$ cat config.mk
export PLATFORM = asap7
export DESIGN_NAME = shift_sequencer
export DESIGN_NICKNAME = d
export VERILOG_FILES = /design/src/rtl/shift_sequencer.sv
export SDC_FILE = /design/constraint.sdc
export NUM_CORES = 1
export LEC_CHECK = 0
export BUFFER_PORTS_ARGS = -buffer_cell BUFx3_ASAP7_75t_R
export CAP_MARGIN = 0
export CORE_MARGIN = 0.75
export CORE_UTILIZATION = 40
export CORNER = TC
export DETAILED_ROUTE_END_ITERATION = 16
export GPL_TIMING_DRIVEN = 0
export PLACE_DENSITY = 0.78
export SLEW_MARGIN = 25
export SYNTH_ARGS = -nofsm -noshare
export SYNTH_HDL_FRONTEND = slang
export SYNTH_SLANG_ARGS = --single-unit
export TNS_END_PERCENT = 5
$ cat constraint.sdc
# times in ps, capacitances in fF
create_clock -name clk -period 348 [get_ports clk]
set_input_delay 34.8 -clock clk [delete_from_list [all_inputs] [get_ports clk]]
set_output_delay 34.8 -clock clk [all_outputs]
set_load 2 [all_outputs]
$ cat src/rtl/shift_sequencer.sv
// Two-requester round-robin shift/rotate unit. By default it shifts one bit per clock.
// Defining SHIFT_SEQ_BARREL_EN switches to a single-cycle barrel datapath.
module shift_sequencer #(
  parameter int WIDTH = 16,
  parameter int CNT_W = $clog2(WIDTH) + 1
) (
  input  logic             clk,
  input  logic             rst,
  input  logic             req0_valid,
  output logic             req0_ready,
  input  logic [2:0]       req0_op,
  input  logic [WIDTH-1:0] req0_data,
  input  logic [15:0]      req0_amt,
  input  logic             req1_valid,
  output logic             req1_ready,
  input  logic [2:0]       req1_op,
  input  logic [WIDTH-1:0] req1_data,
  input  logic [15:0]      req1_amt,
  output logic             out_valid,
  input  logic             out_ready,
  output logic [WIDTH-1:0] out_data,
  output logic             out_id,
  output logic             out_err,
  output logic             busy
);

  localparam int SH_W = $clog2(WIDTH);

  typedef enum logic [1:0] {IDLE, EXEC, DONE} state_t;

  state_t             state_reg, state_next;
  logic [2:0]         op_reg, op_next;
  logic [WIDTH-1:0]   work_reg, work_next;
  logic [CNT_W-1:0]   cnt_reg, cnt_next;
  logic               id_reg, id_next;
  logic               err_reg, err_next;
  logic               rr_last_reg, rr_last_next;

  logic               grant;
  logic               accept;
  logic [2:0]         sel_op;
  logic [WIDTH-1:0]   sel_data;
  logic [15:0]        sel_amt;
  logic [CNT_W-1:0]   sel_cnt;
  logic [WIDTH-1:0]   step;

  // When both are valid, the requester that did not win last time gets the grant.
  always_comb begin
    if (req0_valid && req1_valid) grant = ~rr_last_reg;
    else                          grant = req1_valid;
  end

  assign req0_ready = rst & (state_reg == IDLE) & ~grant & req0_valid;
  assign req1_ready = rst & (state_reg == IDLE) &  grant & req1_valid;
  assign accept     = req0_ready | req1_ready;

  assign sel_op   = grant ? req1_op   : req0_op;
  assign sel_data = grant ? req1_data : req0_data;
  assign sel_amt  = grant ? req1_amt  : req0_amt;

  // Shifts saturate at WIDTH. Rotates wrap modulo WIDTH.
  always_comb begin
    case (sel_op)
      3'd0, 3'd1, 3'd2:
        sel_cnt = (sel_amt >= 16'(WIDTH)) ? CNT_W'(WIDTH) : CNT_W'(sel_amt);
      3'd3, 3'd4:
        sel_cnt = CNT_W'(sel_amt[SH_W-1:0]);
      default:
        sel_cnt = '0;
    endcase
  end

  always_comb begin
    step = work_reg;
    case (op_reg)
      3'd0:    step = {work_reg[WIDTH-2:0], 1'b0};
      3'd1:    step = {1'b0, work_reg[WIDTH-1:1]};
      3'd2:    step = {work_reg[WIDTH-1], work_reg[WIDTH-1:1]};
      3'd3:    step = {work_reg[WIDTH-2:0], work_reg[WIDTH-1]};
      3'd4:    step = {work_reg[0], work_reg[WIDTH-1:1]};
      default: step = work_reg;
    endcase
  end

`ifdef SHIFT_SEQ_BARREL_EN
  // Stage gi applies a shift of 2**gi when bit gi of the count is set.
  logic [WIDTH-1:0] stage [0:CNT_W];
  assign stage[0] = sel_data;
  for (genvar gi = 0; gi < CNT_W; gi++) begin : g_barrel
    localparam int K = 1 << gi;
    logic [WIDTH-1:0] lsl_v, lsr_v, asr_v, rol_v, ror_v, sel_v;
    assign lsl_v = stage[gi] << K;
    assign lsr_v = stage[gi] >> K;
    assign asr_v = WIDTH'($signed(stage[gi]) >>> K);
    assign rol_v = (stage[gi] << K) | (stage[gi] >> (WIDTH - K));
    assign ror_v = (stage[gi] >> K) | (stage[gi] << (WIDTH - K));
    assign sel_v = (sel_op == 3'd0) ? lsl_v :
                   (sel_op == 3'd1) ? lsr_v :
                   (sel_op == 3'd2) ? asr_v :
                   (sel_op == 3'd3) ? rol_v :
                   (sel_op == 3'd4) ? ror_v : stage[gi];
    assign stage[gi+1] = sel_cnt[gi] ? sel_v : stage[gi];
  end
`endif

  always_comb begin
    state_next   = state_reg;
    op_next      = op_reg;
    work_next    = work_reg;
    cnt_next     = cnt_reg;
    id_next      = id_reg;
    err_next     = err_reg;
    rr_last_next = rr_last_reg;
    case (state_reg)
      IDLE: begin
        if (accept) begin
          op_next      = sel_op;
          id_next      = grant;
          err_next     = (sel_op > 3'd4);
          rr_last_next = grant;
`ifdef SHIFT_SEQ_BARREL_EN
          work_next    = stage[CNT_W];
          cnt_next     = '0;
          state_next   = DONE;
`else
          work_next    = sel_data;
          cnt_next     = sel_cnt;
          state_next   = (sel_cnt != '0) ? EXEC : DONE;
`endif
        end
      end
      EXEC: begin
        work_next = step;
        cnt_next  = cnt_reg - CNT_W'(1);
        if (cnt_reg == CNT_W'(1)) state_next = DONE;
      end
      DONE: begin
        if (out_ready) state_next = IDLE;
      end
      default: state_next = IDLE;
    endcase
  end

  always_ff @(posedge clk) begin
    if (!rst) begin
      state_reg   <= IDLE;
      op_reg      <= '0;
      work_reg    <= '0;
      cnt_reg     <= '0;
      id_reg      <= 1'b0;
      err_reg     <= 1'b0;
      rr_last_reg <= 1'b1;
    end else begin
      state_reg   <= state_next;
      op_reg      <= op_next;
      work_reg    <= work_next;
      cnt_reg     <= cnt_next;
      id_reg      <= id_next;
      err_reg     <= err_next;
      rr_last_reg <= rr_last_next;
    end
  end

  assign out_valid = (state_reg == DONE);
  assign out_data  = work_reg;
  assign out_id    = id_reg;
  assign out_err   = err_reg;
  assign busy      = (state_reg != IDLE);

endmodule
$ cat asap7_excerpts/config.mk
# Excerpt of asap7/config.mk
# A value set with ?= is a default, which the design's own settings replace.
export DONT_USE_CELLS          = *x1p*_ASAP7* *xp*_ASAP7*
export DONT_USE_CELLS          += SDF* ICG*
export PLACE_DENSITY ?= 0.60
export MIN_ROUTING_LAYER       ?= M2
export MIN_CLK_ROUTING_LAYER   ?= M4
export MAX_ROUTING_LAYER       ?= M7
$ cat asap7_excerpts/tech.lef
# Excerpt of asap7/lef/asap7_tech_1x_201209.lef
LAYER M1
  TYPE ROUTING ;
  DIRECTION VERTICAL ;
  PITCH 0.036 ;
  WIDTH 0.018 ;
END M1
LAYER M2
  TYPE ROUTING ;
  DIRECTION HORIZONTAL ;
  WIDTH 0.018 ;
  PITCH 0.045 0.036 ;
END M2
LAYER M3
  TYPE ROUTING ;
  DIRECTION VERTICAL ;
  PITCH 0.036 ;
  WIDTH 0.018 ;
END M3
LAYER M4
  TYPE ROUTING ;
  DIRECTION HORIZONTAL ;
  PITCH 0.048 ;
  WIDTH 0.024 ;
END M4
LAYER M5
  TYPE ROUTING ;
  DIRECTION VERTICAL ;
  PITCH 0.048 ;
  WIDTH 0.024 ;
END M5
LAYER M6
  TYPE ROUTING ;
  DIRECTION HORIZONTAL ;
  PITCH 0.064 ;
  WIDTH 0.032 ;
END M6
LAYER M7
  TYPE ROUTING ;
  DIRECTION VERTICAL ;
  PITCH 0.064 ;
  WIDTH 0.032 ;
  TYPE ROUTING ;
  DIRECTION VERTICAL ;
END M7
# Excerpt of asap7/lef/asap7sc7p5t_28_R_1x_220121a.lef
SITE asap7sc7p5t
  CLASS CORE ;
  SIZE 0.054 BY 0.270 ;
END asap7sc7p5t
$ cat asap7_excerpts/setRC.tcl
# Excerpt of asap7/setRC.tcl
# kohm/um and fF/um, for estimates until the routed wires are extracted.
set_layer_rc -layer M2 -resistance 4.62311E-02 -capacitance 1.84542E-01
set_layer_rc -layer M3 -resistance 3.63251E-02 -capacitance 1.53955E-01
set_layer_rc -layer M4 -resistance 2.03083E-02 -capacitance 1.89434E-01
set_layer_rc -layer M5 -resistance 1.93005E-02 -capacitance 1.71593E-01
set_layer_rc -layer M6 -resistance 1.18619E-02 -capacitance 1.76146E-01
set_layer_rc -layer M7 -resistance 1.25311E-02 -capacitance 1.47030E-01
set_wire_rc -signal -resistance 3.23151E-02 -capacitance 1.73323E-01
set_wire_rc -clock -resistance 5.13971E-02 -capacitance 1.44549E-01
$ cat asap7_excerpts/cells.lib
/* An excerpt, not the whole library; the values are those that the flow read. It holds, for a
   selection of cell families, the type with the most instances after synthesis of the first run. It
   also covers part of the worst setup path after synthesis of the first run. Delay tables are given
   for some arcs of that path. Units and nominal conditions, the same in each file, are given once.
   Everything else is left out. */
/* asap7/lib/NLDM/asap7sc7p5t_AO_RVT_TT_nldm_211120.lib.gz */
library (asap7sc7p5t_AO_RVT_TT_nldm_211120) {
  delay_model : table_lookup;
  capacitive_load_unit (1,ff);
  leakage_power_unit : "1pW";
  time_unit : "1ps";
  voltage_unit : "1V";
  input_threshold_pct_fall : 50;
  input_threshold_pct_rise : 50;
  nom_temperature : 25;
  nom_voltage : 0.7;
  output_threshold_pct_fall : 50;
  output_threshold_pct_rise : 50;
  slew_lower_threshold_pct_fall : 10;
  slew_lower_threshold_pct_rise : 10;
  slew_upper_threshold_pct_fall : 90;
  slew_upper_threshold_pct_rise : 90;
  operating_conditions (PVT_0P7V_25C) {
    process : 1;
    temperature : 25;
    voltage : 0.7;
  }
  lu_table_template (delay_template_7x7_x1) {
    variable_1 : input_net_transition;
    variable_2 : total_output_net_capacitance;
  }
  cell (AO21x1_ASAP7_75t_R) {
    area : 0.08748;
    leakage_power () {
      value : 121.333;
    }
    pin (Y) {
      direction : output;
      function : "(A1 * A2) + (B)";
    }
    pin (A1) {
      direction : input;
      capacitance : 0.556025;
    }
    pin (A2) {
      direction : input;
      capacitance : 0.57002;
    }
    pin (B) {
      direction : input;
      capacitance : 0.570737;
    }
  }
  cell (AO21x2_ASAP7_75t_R) {
    area : 0.10206;
    pin (Y) {
      direction : output;
      function : "(A1 * A2) + (B)";
      timing () {
        related_pin : "A2";
        timing_sense : positive_unate;
        timing_type : combinational;
        cell_fall (delay_template_7x7_x1) {
          index_1 ("5, 10, 20, 40, 80, 160, 320");
          index_2 ("1.44, 2.88, 5.76, 11.52, 23.04, 46.08, 92.16");
          values ( \
            "23.5354, 26.9824, 32.6931, 42.7599, 61.7633, 99.2473, 173.997", \
            "24.9563, 28.4278, 34.1788, 44.0796, 63.0937, 100.579, 175.328", \
            "28.0026, 31.4617, 37.1796, 47.2686, 66.2733, 103.749, 178.501", \
            "33.9511, 37.398, 43.0959, 53.2107, 72.2346, 109.7, 184.445", \
            "42.598, 46.2892, 52.2381, 62.551, 81.6795, 119.11, 193.843", \
            "54.65, 58.6022, 64.8778, 75.3364, 94.5397, 132.234, 206.941", \
            "71.016, 75.4902, 82.2718, 93.0711, 112.282, 149.605, 224.652" \
          );
        }
      }
    }
    pin (A1) {
      direction : input;
      capacitance : 0.556339;
    }
    pin (A2) {
      direction : input;
      capacitance : 0.5718;
    }
    pin (B) {
      direction : input;
      capacitance : 0.572446;
    }
  }
}
/* asap7/lib/NLDM/asap7sc7p5t_INVBUF_RVT_TT_nldm_220122.lib.gz */
library (asap7sc7p5t_INVBUF_RVT_TT_nldm_211120) {
  cell (INVx1_ASAP7_75t_R) {
    area : 0.04374;
    leakage_power () {
      value : 51.1588;
    }
    pin (Y) {
      direction : output;
      function : "!A";
    }
    pin (A) {
      direction : input;
      capacitance : 0.619928;
    }
  }
}
/* asap7/lib/NLDM/asap7sc7p5t_OA_RVT_TT_nldm_211120.lib.gz */
library (asap7sc7p5t_OA_RVT_TT_nldm_211120) {
  cell (OA211x2_ASAP7_75t_R) {
    area : 0.11664;
    leakage_power () {
      value : 158.446;
    }
    pin (Y) {
      direction : output;
      function : "(A1 * B * C) + (A2 * B * C)";
    }
    pin (A1) {
      direction : input;
      capacitance : 0.488092;
    }
    pin (A2) {
      direction : input;
      capacitance : 0.516908;
    }
    pin (B) {
      direction : input;
      capacitance : 0.393812;
    }
    pin (C) {
      direction : input;
      capacitance : 0.404454;
    }
  }
}
/* asap7/lib/NLDM/asap7sc7p5t_SEQ_RVT_TT_nldm_220123.lib */
library (asap7sc7p5t_SEQ_RVT_TT_nldm_220123) {
  lu_table_template (delay_template_7x7) {
    variable_1 : input_net_transition;
    variable_2 : total_output_net_capacitance;
  }
  cell (DFFHQNx1_ASAP7_75t_R) {
    area : 0.2916;
    pin (QN) {
      direction : output;
      function : "IQN";
      timing () {
        related_pin : "CLK";
        timing_sense : non_unate;
        timing_type : rising_edge;
        cell_rise (delay_template_7x7) {
          index_1 ("5, 10, 20, 40, 80, 160, 320");
          index_2 ("0.72, 1.44, 2.88, 5.76, 11.52, 23.04, 46.08");
          values ( \
            "46.8856, 51.7585, 59.6949, 73.0025, 96.6372, 142.289, 233.065", \
            "48.6113, 53.4897, 61.4278, 74.7336, 98.3684, 144.016, 234.801", \
            "51.8696, 56.7494, 64.6866, 77.9935, 101.628, 147.28, 238.056", \
            "57.2704, 62.1524, 70.0953, 83.3979, 107.046, 152.682, 243.462", \
            "64.7174, 69.5804, 77.5282, 90.8352, 114.478, 160.117, 250.894", \
            "74.8327, 79.7006, 87.6505, 100.964, 124.6, 170.263, 261.046", \
            "88.0252, 92.9301, 100.866, 114.184, 137.832, 183.475, 274.383" \
          );
        }
      }
    }
    pin (CLK) {
      direction : input;
      capacitance : 0.474736;
    }
    pin (D) {
      direction : input;
      capacitance : 0.558822;
    }
    ff (IQN,IQNN) {
      clocked_on : "CLK";
      next_state : "!D";
    }
  }
}
/* asap7/lib/NLDM/asap7sc7p5t_SIMPLE_RVT_TT_nldm_211120.lib.gz */
library (asap7sc7p5t_SIMPLE_RVT_TT_nldm_211120) {
  lu_table_template (delay_template_7x7_x1) {
    variable_1 : input_net_transition;
    variable_2 : total_output_net_capacitance;
  }
  cell (NAND2x1_ASAP7_75t_R) {
    area : 0.08748;
    leakage_power () {
      value : 91.2355;
    }
    pin (Y) {
      direction : output;
      function : "(!A) + (!B)";
    }
    pin (A) {
      direction : input;
      capacitance : 0.990183;
    }
    pin (B) {
      direction : input;
      capacitance : 0.990331;
    }
  }
  cell (OR4x1_ASAP7_75t_R) {
    area : 0.10206;
    pin (Y) {
      direction : output;
      function : "(A) + (B) + (C) + (D)";
      timing () {
        related_pin : "D";
        timing_sense : positive_unate;
        timing_type : combinational;
        cell_fall (delay_template_7x7_x1) {
          index_1 ("5, 10, 20, 40, 80, 160, 320");
          index_2 ("0.72, 1.44, 2.88, 5.76, 11.52, 23.04, 46.08");
          values ( \
            "36.674, 40.7448, 47.3437, 58.3922, 78.1093, 115.792, 190.54", \
            "37.6846, 41.7428, 48.3407, 59.393, 79.099, 116.809, 191.546", \
            "39.549, 43.6281, 50.2253, 61.2706, 80.98, 118.685, 193.412", \
            "42.9612, 47.0284, 53.5922, 64.6341, 84.3385, 122.039, 196.768", \
            "47.8582, 52.0525, 58.8766, 70.0989, 89.9795, 127.712, 202.461", \
            "54.7942, 59.236, 66.3184, 77.8726, 98.0583, 136.125, 210.858", \
            "65.7483, 70.5089, 78.165, 90.1969, 110.737, 148.931, 224.166" \
          );
        }
      }
    }
    pin (A) {
      direction : input;
      capacitance : 0.596175;
    }
    pin (B) {
      direction : input;
      capacitance : 0.551855;
    }
    pin (C) {
      direction : input;
      capacitance : 0.547777;
    }
    pin (D) {
      direction : input;
      capacitance : 0.567232;
    }
  }
}
; ---- The excerpt's cells in the synthesized netlist of the first run
[synth_cell_usage]
columns = cell_type, count, total_area_um2
row1 = AO21x1, 44, 3.849
row2 = OA211x2, 41, 4.782
row3 = NAND2x1, 38, 3.324
row4 = INVx1, 30, 1.312
row5 = DFFHQNx1, 29, 8.456
row6 = OR4x1, 7, 0.714
row7 = AO21x2, 1, 0.102
row8 = other types (24), 114, 11.416
row9 = total, 304, 33.957

; ---- Slew, load and delay along the worst setup path after synthesis of the first run
; No wires, ideal clock.
[synth_launch]
kind = reg2reg
launch_clock_arrival_ps = 0.0
[synth_arcs]
columns = cell_type, arc, edge_in_out, input_slew_ps, fanout, load_fF, arc_delay_ps, t_out_ps
row1 = DFFHQNx1, CLK->QN, rise->rise, 0.0, 8, 4.07, 63.4, 63.4
row2 = INVx1, A->Y, rise->fall, 46.9, 2, 1.37, 18.4, 81.8
row3 = AO21x1, A1->Y, fall->fall, 20.2, 1, 1.00, 25.7, 107.5
row4 = BUFx4f, A->Y, fall->fall, 11.8, 10, 6.89, 24.0, 131.5
row5 = AO21x2, A2->Y, fall->fall, 16.2, 5, 3.52, 31.6, 163.0
row6 = AO32x1, B2->Y, fall->fall, 18.3, 4, 2.60, 40.8, 203.8
row7 = OR4x1, D->Y, fall->fall, 24.0, 1, 1.11, 42.5, 246.3
row8 = AOI21x1, A1->Y, fall->rise, 17.0, 1, 0.56, 11.7, 258.0
[synth_capture]
arrival_ps = 258.0
required_ps = 326.7
slack_ps = 68.7

==> impl_metrics.csv, run 1 <==
group,metric,value,unit
outcome,outcome,"finished clean",
logic_synthesis,synth_area,34.0,um^2
clock_tree,cts_setup_buffers,0,
timing,grt_setup_unrepaired,"false",
timing,setup_viol,0,
setup_path,cp-start-kind,"flip-flop",
logic_synthesis,avgSynthCellArea,0.112,um^2
die,top_level_ports,97,
routing,wl,843,um
pwr,p_leak,0.0404,uW
logic_synthesis,synthFlopType,"DFFHQNx1",
min_path,hp-class,"in -> reg",
clock_tree,cts_tree,"done",
pwr,power.density,18100,nW/um^2
timing,period_share,92.5,%
timing,fin_crit,322,ps
min_path,hold_end,"cnt_reg[1]",
layout,final_nets,480,
grt,grt_use_total,9.15,%
clock_tree,ctsResizeCount,0,
setup_path,r2r_end,"out_data[11]",
timing,drv_slew,0,
layout,drive_gt1_share,52.5,%
die,initial_core_util,41.5,%
logic_synthesis,yosysUniqueCellTypes,31,
logic_synthesis,netlist_instances,304,
die,rows,33,
placed_design,gp_congestion,0.574,
placed_design,post-place-ws,50.0,ps
clock_tree,cts_sinks,29,
die,core,81.8,um^2
timing,clock.fmax,3110,MHz
grt,grt_overflow,0,
logic_synthesis,synth.area.top_cells,"DFFHQNx1 (25%), OA211x2 (14%), AO21x1 (11%), NAND2x1 (9.8%), AND2x2 (7.5%)",
timing,hold_violations,0,
routing,via_count,3110,
timing,slew_headroom,75.8,%
clock_tree,cts_root_buf,"BUFx2",
pwr,vdd_drop_max,0.00493,V
routing,via_per_inst,6.59,
clock_tree,numCtsBuffers,5,
routing,drc,0,
clock_tree,htree_levels,2,
setup_path,slowest_delay,75,ps
timing,tightest_slew,77.3,ps
die,dieWidth,10.7,um
logic_synthesis,yosys-top-cells-count,"AO21x1 (44), OA211x2 (41), NAND2x1 (38), INVx1 (30)",
layout,fin_cells,472,
placed_design,dp.cells,464,
layout,antenna_cells,0,
routing,dr.pass1.iters,4,
setup_path,reg2reg_from,"state_reg[0]",
grt,grt_max_degree,11,
grt,grt_pass1_wl,1350,um
pwr,power,813,uW
die,dieArea,115,um^2
logic_synthesis,post-synth-top-count-cell,"AO21x1",
layout,area_delta_synth_final,32.2,%
setup_path,cp_num_buf_inv,4,
clock_tree,insertion_delay,51,ps
setup_path,cp.required,313,ps
setup_path,arrival,287,ps
layout,post-route-util,54.9,%
routing,drt_iter0_drc,50,
setup_path,cp_max_fo,10,
routing,ant_nets,0,
timing,tns,0,ps
setup_path,crit_type,"reg -> out",
min_path,hold_depth,3,
logic_synthesis,ys_seq_area_share,24.9,%
setup_path,endpoint_kind,"output pin",
placed_design,dpl.hpwl,671,um
logic_synthesis,synth_top_area_cell,"DFFHQNx1",
setup_path,rrSetupSlack,48,ps
timing,fin_ws,26.1,ps
logic_synthesis,synthArstFlopShare,0,%
routing,wl_per_cell,1.79,um
logic_synthesis,synth_seq_cells,29,
setup_path,path_cells,"INVx1, AO21x1, BUFx4f, BUFx2, AND3x1, BUFx3",
timing,finClkSkew,5.21,ps
grt,grt_pass1_vias,3125,
clock_tree,clock_path_buffers,2,
min_path,holdCritStartpoint,"rst",
setup_path,critical_path.top_delay_family,"buffers and inverters",
setup_path,cpMaxStageDelayCell,"DFFHQNx1",
setup_path,rr_worst_depth,7,
layout,largest_reg_flops,16,
placed_design,io_buffer_count,94,
logic_synthesis,ys.warnings.count,1,
job,drv_cap,0,
logic_synthesis,synth.top_cell.area_share,24.9,%
clock_tree,hold_buffers,0,
clock_tree,clk_pin_slew_worst_paths,32,ps
logic_synthesis,syn_nets,379,
die,die_h,10.7,um
-- per-stage QoR --
step                      cell area [um^2]  hold slack [ps]
after global routing                  44.9             17.8
after global placement                44.1             65.5
after floorplan                       34.0             58.8
after CTS                             44.9             17.2
after detailed placement              44.1             65.9
final                                 44.9             18.0
-- layer usage --
metal	share of wire, %	routed length, um	track usage, %
M7	0	0	0
M6	0	0	0
M4	11	92	3.75
M5	2.7	23	1.77
M3	48	406	19.5
M2	38	319	19.1
-- final cells by class --
type                    instances  area [um^2]
fillers                       495         36.9
multi-input cells             222         22.1
flip-flops and latches         29         8.46
repair buffers                 94         8.22
plain buffers                  22         1.98
well taps                      66         1.92
inverters                      31         1.37
clock buffers                   8        0.802
-- worst max path at each step --
| stage | from | endpoint | cells after the start |
|---|---|---|---|
| floorplan | rr_last_reg | cnt_reg[3] | 7 |
| global placement | rr_last_reg | cnt_reg[3] | 7 |
| detailed placement | rr_last_reg | cnt_reg[1] | 7 |
| CTS | rr_last_reg | req0_ready | 6 |
| global route | rr_last_reg | req0_ready | 6 |
| finish | rr_last_reg | req0_ready | 6 |
-- logic make-up (layout without fill, tap and decap cells) --
group,count (synthesis),in the layout,synth area share (%)
compound gates,120,120,38.1
xor+xnor,1,1,0.515
buf+inv,53,155,9.88
flops,29,29,24.9
simple gates,101,101,26.6
-- report_power, final --
| part | switching (uW) | internal [uW] |
|---|---|---|
| Sequential | 46.4 | 177 |
| Clock | 36.3 | 37.0 |
| Combinational | 253 | 264 |
| Total | 335 | 478 |
-- cells in the final DEF, fill, tap and decap left out, types with 2 or more instances in the layout --
master    instances
AND2x2           29
AND3x1            9
AO21x1           44
AOI211x1          4
AOI21x1           8
BUFx2            17
BUFx3            97
BUFx4f            8
DFFHQNx1         29
INVx1            30
NAND2x1          38
NOR2x1           11
OA211x2          41
OA21x2           13
OAI21x1           3
OR3x1             2
OR4x1             7
OR5x1             2
-- worst reg2reg max path: stages, from the launching register on --
cell	delay [ps]
DFFHQNx1	76
AND3x1	46
OA21x2	31
OA21x2	34
OAI21x1	22
BUFx3	34
NAND2x1	16
OA211x2	28
No activity file was read; power rests on OpenSTA's default activity.
==> inputs of run 2 (changes only) <==
--- a/config.mk
+++ b/config.mk
@@ -5,6 +5,7 @@
 export SDC_FILE = /design/constraint.sdc
 export NUM_CORES = 1
 export LEC_CHECK = 0
+export ABC_AREA = 1
 export BUFFER_PORTS_ARGS = -buffer_cell BUFx3_ASAP7_75t_R
 export CAP_MARGIN = 0
 export CORE_MARGIN = 0.75
==> run 2 against run 1 <==
Net effect:
- cell count increased by 9.3%
- power decreased by 7.0%
- sequential cell count unchanged
- sequential power decreased by 12%
- setup slack got worse by 14 ps
- sequential share of layout area decreased by 0.95 points
- global-route usage decreased by 0.90 points
- synthesized cell count increased by 12%
- clock power increased by 4.9%
- count of clock-buffer cells in the layout unchanged
- critical path type is now reg -> reg
- largest power group unchanged
==> impl_metrics.csv, run 2 <==
group,metric,value,unit
outcome,outcome,"finished clean",
clock_tree,cts_tree,"done",
timing,whs,2.73,ps
clock_tree,hold_buffers,0,
logic_synthesis,avgSynthCellArea,0.105,um^2
placed_design,io_buffer_count,96,
die,initial_core_util,41.4,%
logic_synthesis,synth_comb_area_leader,"compound AO/OA/AOI/OAI gates",
logic_synthesis,synth_seq_cells,29,
layout,fin_area,47.4,um^2
grt,grt_use_total,8.25,%
layout,area_delta_synth_final,32.2,%
logic_synthesis,ys.warnings.count,1,
logic_synthesis,syn_nets,416,
routing,wl,813,um
layout,post-route-util,54.7,%
timing,drv_slew,0,
routing,via_per_inst,6.09,
timing,hold_violations,0,
timing,setup_viol,0,
die,dieWidth,11.0,um
grt,grtUsagem2,17.4,%
pwr,vdd_drop_max,0.00429,V
setup_path,cp-start-kind,"flip-flop",
logic_synthesis,yosys-top-cells-count,"AO21x1 (55), INVx1 (51), OA21x2 (48), NAND2x1 (39), DFFHQNx1 (29)",
clock_tree,insertion_delay,51,ps
grt,grt_overflow,0,
layout,final_cell_mix,"BUFx3 (100), AO21x1 (55), INVx1 (51), OA21x2 (48), NAND2x1 (39)",
clock_tree,cts_root_buf,"BUFx2",
logic_synthesis,synth_area,35.9,um^2
grt,grt_max_degree,11,
routing,drt_iter0_drc,54,
placed_design,dpl.hpwl,667,um
clock_tree,numCtsBuffers,5,
timing,clock.fmax,2980,MHz
pwr,power.density,15900,nW/um^2
routing,dr.pass1.iters,4,
die,rows,34,
setup_path,endpoint_kind,"flip-flop",
pwr,power,757,uW
die,dieArea,120,um^2
grt,m3_usage,16.7,%
layout,largest_reg_flops,16,
pwr,p_leak,0.0416,uW
logic_synthesis,ys_seq_area_share,23.6,%
layout,final_nets,522,
timing,period_share,96.6,%
placed_design,gp_congestion,0.537,
routing,wl_per_cell,1.58,um
logic_synthesis,netlist_instances,341,
grt,grt_pass1_vias,3194,
timing,tightest_slew,82.9,ps
grt,m4_usage,3.77,%
logic_synthesis,synthArstFlopShare,0,%
setup_path,cp_max_fo,10,
layout,mostFrequentLayoutCell,"BUFx3",
layout,drive_gt1_share,44.2,%
setup_path,arrival,375,ps
timing,tns,0,ps
job,drv_cap,0,
logic_synthesis,synth_top_area_cell,"DFFHQNx1",
logic_synthesis,synth_simple_gate_area_share,24.3,%
grt,grt_pass1_wl,1330,um
logic_synthesis,synth.top_cell.area_share,23.6,%
die,die_h,11.0,um
grt,top_usage_layer,"M2",
layout,antenna_cells,0,
logic_synthesis,synthAdderAreaFrac,0,%
routing,via_count,3140,
logic_synthesis,yosysUniqueCellTypes,26,
die,core,86.8,um^2
routing,ant_nets,0,
logic_synthesis,synthFlopType,"DFFHQNx1",
routing,drc,0,
timing,fin_crit,336,ps
clock_tree,clk_pin_slew_worst_paths,29,ps
setup_path,cp.required,387,ps
placed_design,place_area,46.3,um^2
logic_synthesis,synth.area.top_cells,"DFFHQNx1 (24%), OA21x2 (14%), AO21x1 (13%), NAND2x1 (9.5%), AOI21x1 (9.1%)",
logic_synthesis,post-synth-top-count-cell,"AO21x1",
timing,slew_headroom,74.1,%
clock_tree,clock_path_buffers,2,
logic_synthesis,synth_compound_area_share,41.9,%
clock_tree,cts_sinks,29,
logic_synthesis,synth_xor_area_share,0.447,%
min_path,hp-class,"in -> reg",
timing,finClkSkew,4.40,ps
timing,grt_setup_unrepaired,"false",
setup_path,crit_type,"reg -> reg",
clock_tree,htree_levels,2,
die,top_level_ports,97,
-- run 2: cell count changes after synthesis, sizes merged, moves of 11 or more --
cell / change
NOR2: +14
OA211: -41
OA21: +35
INV: +22
AO21: +11
AOI21: +20
-- run 2: what timing repair did --
action | CTS | global route
hold endpoints to repair | 0 | 0
setup buffers | 0 | 3
pin swaps | 0 | 1
gates resized for setup | 1 | 3
cloned | 0 | 0
endpoints found under the setup margin | 9 | 11
-- run 2: kinds of logic after synthesis --
kind of cell | count (synthesis)
buffers and inverters | 67
XOR/XNOR | 1
AO/OA/AOI/OAI | 147
flip-flops | 29
AND/OR/NAND/NOR | 97
-- run 2: area by class of cell --
type	count	area (um^2)
inverters	53	2.39
well taps	68	1.98
fillers	495	39.3
repair buffers	99	8.66
clock buffers	8	0.846
multi-input cells	245	23.9
flip-flops and latches	29	8.49
plain buffers	14	1.15
-- run 2: critical path: stages (launching register included) --
cell and delay [ps]:
DFFHQNx2 75, AND2x4 29, NAND2x2 12, AO21x2 36, NAND2x2 19, NAND2x2 20
INVx4 17, OA21x2 40, BUFx6f 28, OA21x2 23, OA21x2 21
-- run 2: where the power goes --
part | internal, uW | switching [uW] | leakage (uW)
Clock | 41.3 | 35.5 | 0.00102
Combinational | 238 | 245 | 0.0339
Sequential | 161 | 35.7 | 0.00664
Total | 441 | 316 | 0.0416
-- run 2: metal layers --
metal  up-vias  part of all wire, %  wire (um)
M5           0                  2.8         23
M2        1571                   37        304
M1        1336                    -          -
M4          45                   12         99
M3         188                   47        385
M7           -                    0          0
M6           0                    0          0
-- run 2: final timing paths --
kind              slack, ps          from  depth (start not counted)      endpoint
setup / recovery         12  state_reg[0]                         10  out_data[12]
hold / removal            3     out_ready                          3  state_reg[1]
setup reg to reg         12  state_reg[0]                         10  out_data[12]
hold reg to reg          68        out_id                          2        out_id
-- run 2: stage by stage --
step / worst slack, ps / std cells
global route: 2.12 / 516
floorplan: 27.0 / 341
CTS: 4.26 / 513
detailed placement: -2.03 / 505
finish: 11.9 / 516
global placement: 0.776 / 505
==> inputs of run 3 (changes only) <==
--- a/config.mk
+++ b/config.mk
@@ -8,7 +8,7 @@
 export ABC_AREA = 1
 export BUFFER_PORTS_ARGS = -buffer_cell BUFx3_ASAP7_75t_R
 export CAP_MARGIN = 0
-export CORE_MARGIN = 0.75
+export CORE_MARGIN = 1
 export CORE_UTILIZATION = 40
 export CORNER = TC
 export DETAILED_ROUTE_END_ITERATION = 16
==> constraint.sdc (replaced) <==
# times in ps, capacitances in fF
create_clock -name clk -period 348 [get_ports clk]
set_input_delay 52.2 -clock clk [delete_from_list [all_inputs] [get_ports clk]]
set_output_delay 52.2 -clock clk [all_outputs]
set_load 2 [all_outputs]
==> run 3 against run 2 <==
Net effect:
- power shrank 2.6%
- setup slack improved by 5.2 ps
- worst hold slack improved by 19 ps
- non-clock buffer count up 2
- critical path depth is the same
- utilization grew 0.13 points
- sequential cell count is the same
- via count decreased by 0.70%
- cell count grew 0.19%
- die area is 9.3% higher
- design area decreased by 0.34%
- critical endpoint is now out_data[11]
- largest cell class unchanged
- largest power group unchanged
==> impl_metrics.csv, run 3 (same netlist as run 2, synthesis figures left out) <==
group,metric,value,unit
die,dieWidth,11.5,um
clock_tree,clock_path_buffers,2,
grt,grt_use_total,7.78,%
min_path,hold_depth,3,
routing,via_per_inst,6.03,
routing,dr.pass1.iters,3,
pwr,power,737,uW
timing,slew_headroom,73.5,%
clock_tree,cts_root_buf,"BUFx2",
min_path,hp-class,"in -> reg",
setup_path,r2r_end,"out_data[11]",
placed_design,io_buffer_count,96,
clock_tree,htree_levels,2,
timing,drv_slew,0,
setup_path,reg2reg_from,"state_reg[1]",
timing,grt_setup_unrepaired,"false",
timing,fin_crit,331,ps
outcome,outcome,"finished clean",
layout,final_nets,524,
layout,post-route-util,54.8,%
setup_path,rrSetupSlack,17,ps
die,die_h,11.5,um
layout,nFillCells,516,
routing,ant_nets,0,
pwr,internal_power,425,uW
clock_tree,numCtsBuffers,5,
pwr,combPwrFrac,66.1,%
grt,grt_overflow,0,
timing,setup_viol,0,
pwr,p_leak,0.0414,uW
grt,grt_pass1_wl,1370,um
min_path,hold_end,"state_reg[1]",
layout,drive_gt1_share,44.3,%
setup_path,endpoint_kind,"flip-flop",
setup_path,cp-start-kind,"flip-flop",
clock_tree,clk_pin_slew_worst_paths,26,ps
timing,period_share,95.1,%
timing,finClkSkew,3.43,ps
pwr,vdd_drop_max,0.00467,V
die,initial_core_util,41.6,%
layout,final_cell_mix,"BUFx3 (103), AO21x1 (55), INVx1 (51), OA21x2 (48), NAND2x1 (39)",
layout,largest_reg_flops,16,
routing,via_count,3118,
die,top_level_ports,97,
routing,wl_per_cell,1.61,um
die,core,86.3,um^2
pwr,switching_power,312,uW
job,drv_cap,0,
setup_path,arrival,369,ps
die,rows,34,
routing,drc,0,
setup_path,crit_type,"reg -> reg",
layout,mostFrequentLayoutCell,"BUFx3",
timing,hold_violations,0,
pwr,pwr-share-seq,26.5,%
grt,grt_max_degree,11,
setup_path,rr_worst_depth,10,
placed_design,gp_congestion,0.551,
layout,antenna_cells,0,
clock_tree,hold_buffers,0,
pwr,switching_share,42.3,%
timing,tightest_slew,84.8,ps
clock_tree,cts_tree,"done",
setup_path,cp.required,386,ps
pwr,clkPwrFrac,7.5,%
layout,area_delta_synth_final,31.8,%
min_path,holdCritStartpoint,"out_ready",
die,dieArea,132,um^2
routing,drt_iter0_drc,61,
grt,grt_pass1_vias,3128,
timing,clock.fmax,3020,MHz
clock_tree,cts_sinks,29,
setup_path,cp_max_fo,10,
clock_tree,insertion_delay,49,ps
routing,wl,833,um
pwr,power.density,15600,nW/um^2
placed_design,dpl.hpwl,696,um
-- run 3: how the worst max path moves through the flow --
stage	from	end	depth (start not counted)
detailed placement	state_reg[1]	out_data[9]	10
global placement	state_reg[1]	out_data[6]	10
finish	state_reg[1]	out_data[11]	10
floorplan	state_reg[1]	out_data[10]	10
CTS	state_reg[1]	out_data[12]	10
global route	rr_last_reg	req1_ready	5
-- run 3: area by class of cell --
type,count,area [um^2],share of cell area [%]
sequential,29,8.49,17.9
timing repair buffer,101,8.84,18.7
multi-input combinational,245,23.9,50.6
buffer,14,1.12,2.37
clock buffer,7,0.554,1.17
inverter,53,2.38,5.03
tap,68,1.98,4.19
-- run 3: worst max-delay path: stages (launching register included) --
cell	delay, ps
DFFHQNx2	73
AND2x4	31
NAND2x2	14
AO21x2	28
NAND2x2	15
NAND2x2	25
INVx4	17
OA21x2	33
INVx2	21
BUFx3	31
OA21x2	26
-- run 3: through the flow --
| stage | cell area, um^2 | setup WS [ps] | TNS, ps | hold WS [ps] | cells |
|---|---|---|---|---|---|
| final | 47.3 | 17.2 | 0 | 22.1 | 517 |
| after CTS | 46.9 | 8.50 | 0 | 20.6 | 513 |
| after floorplan | 35.9 | 27.0 | 0 | 65.4 | 341 |
| after global routing | 47.3 | 6.26 | 0 | 19.3 | 517 |
| after detailed placement | 46.3 | -0.938 | -0.938 | 68.7 | 505 |
| after global placement | 46.3 | 1.59 | 0 | 67.6 | 505 |
-- run 3: power by group through the flow --
stage	registers [uW]	logic [uW]	clock network, uW
finish	195	487	55.2
global route	198	510	59.2
CTS	197	478	56.0
detailed placement	201	477	0
global placement	201	471	0
floorplan	196	383	0
-- run 3: repair_timing --
action | CTS | global route
setup buffers | 1 | 4
setup endpoints to repair | 3 | 10
pin swaps | 1 | 0
cloned | 0 | 0
resized for setup | 1 | 1
-- run 3: per-layer routing --
layer	global-route usage [%]	share of wire, %	routed length [um]
M7	0	0	0
M3	15.6	46	387
M4	4.33	12	103
M2	15.7	37	309
M5	2.39	4.0	33
M6	0	0	0
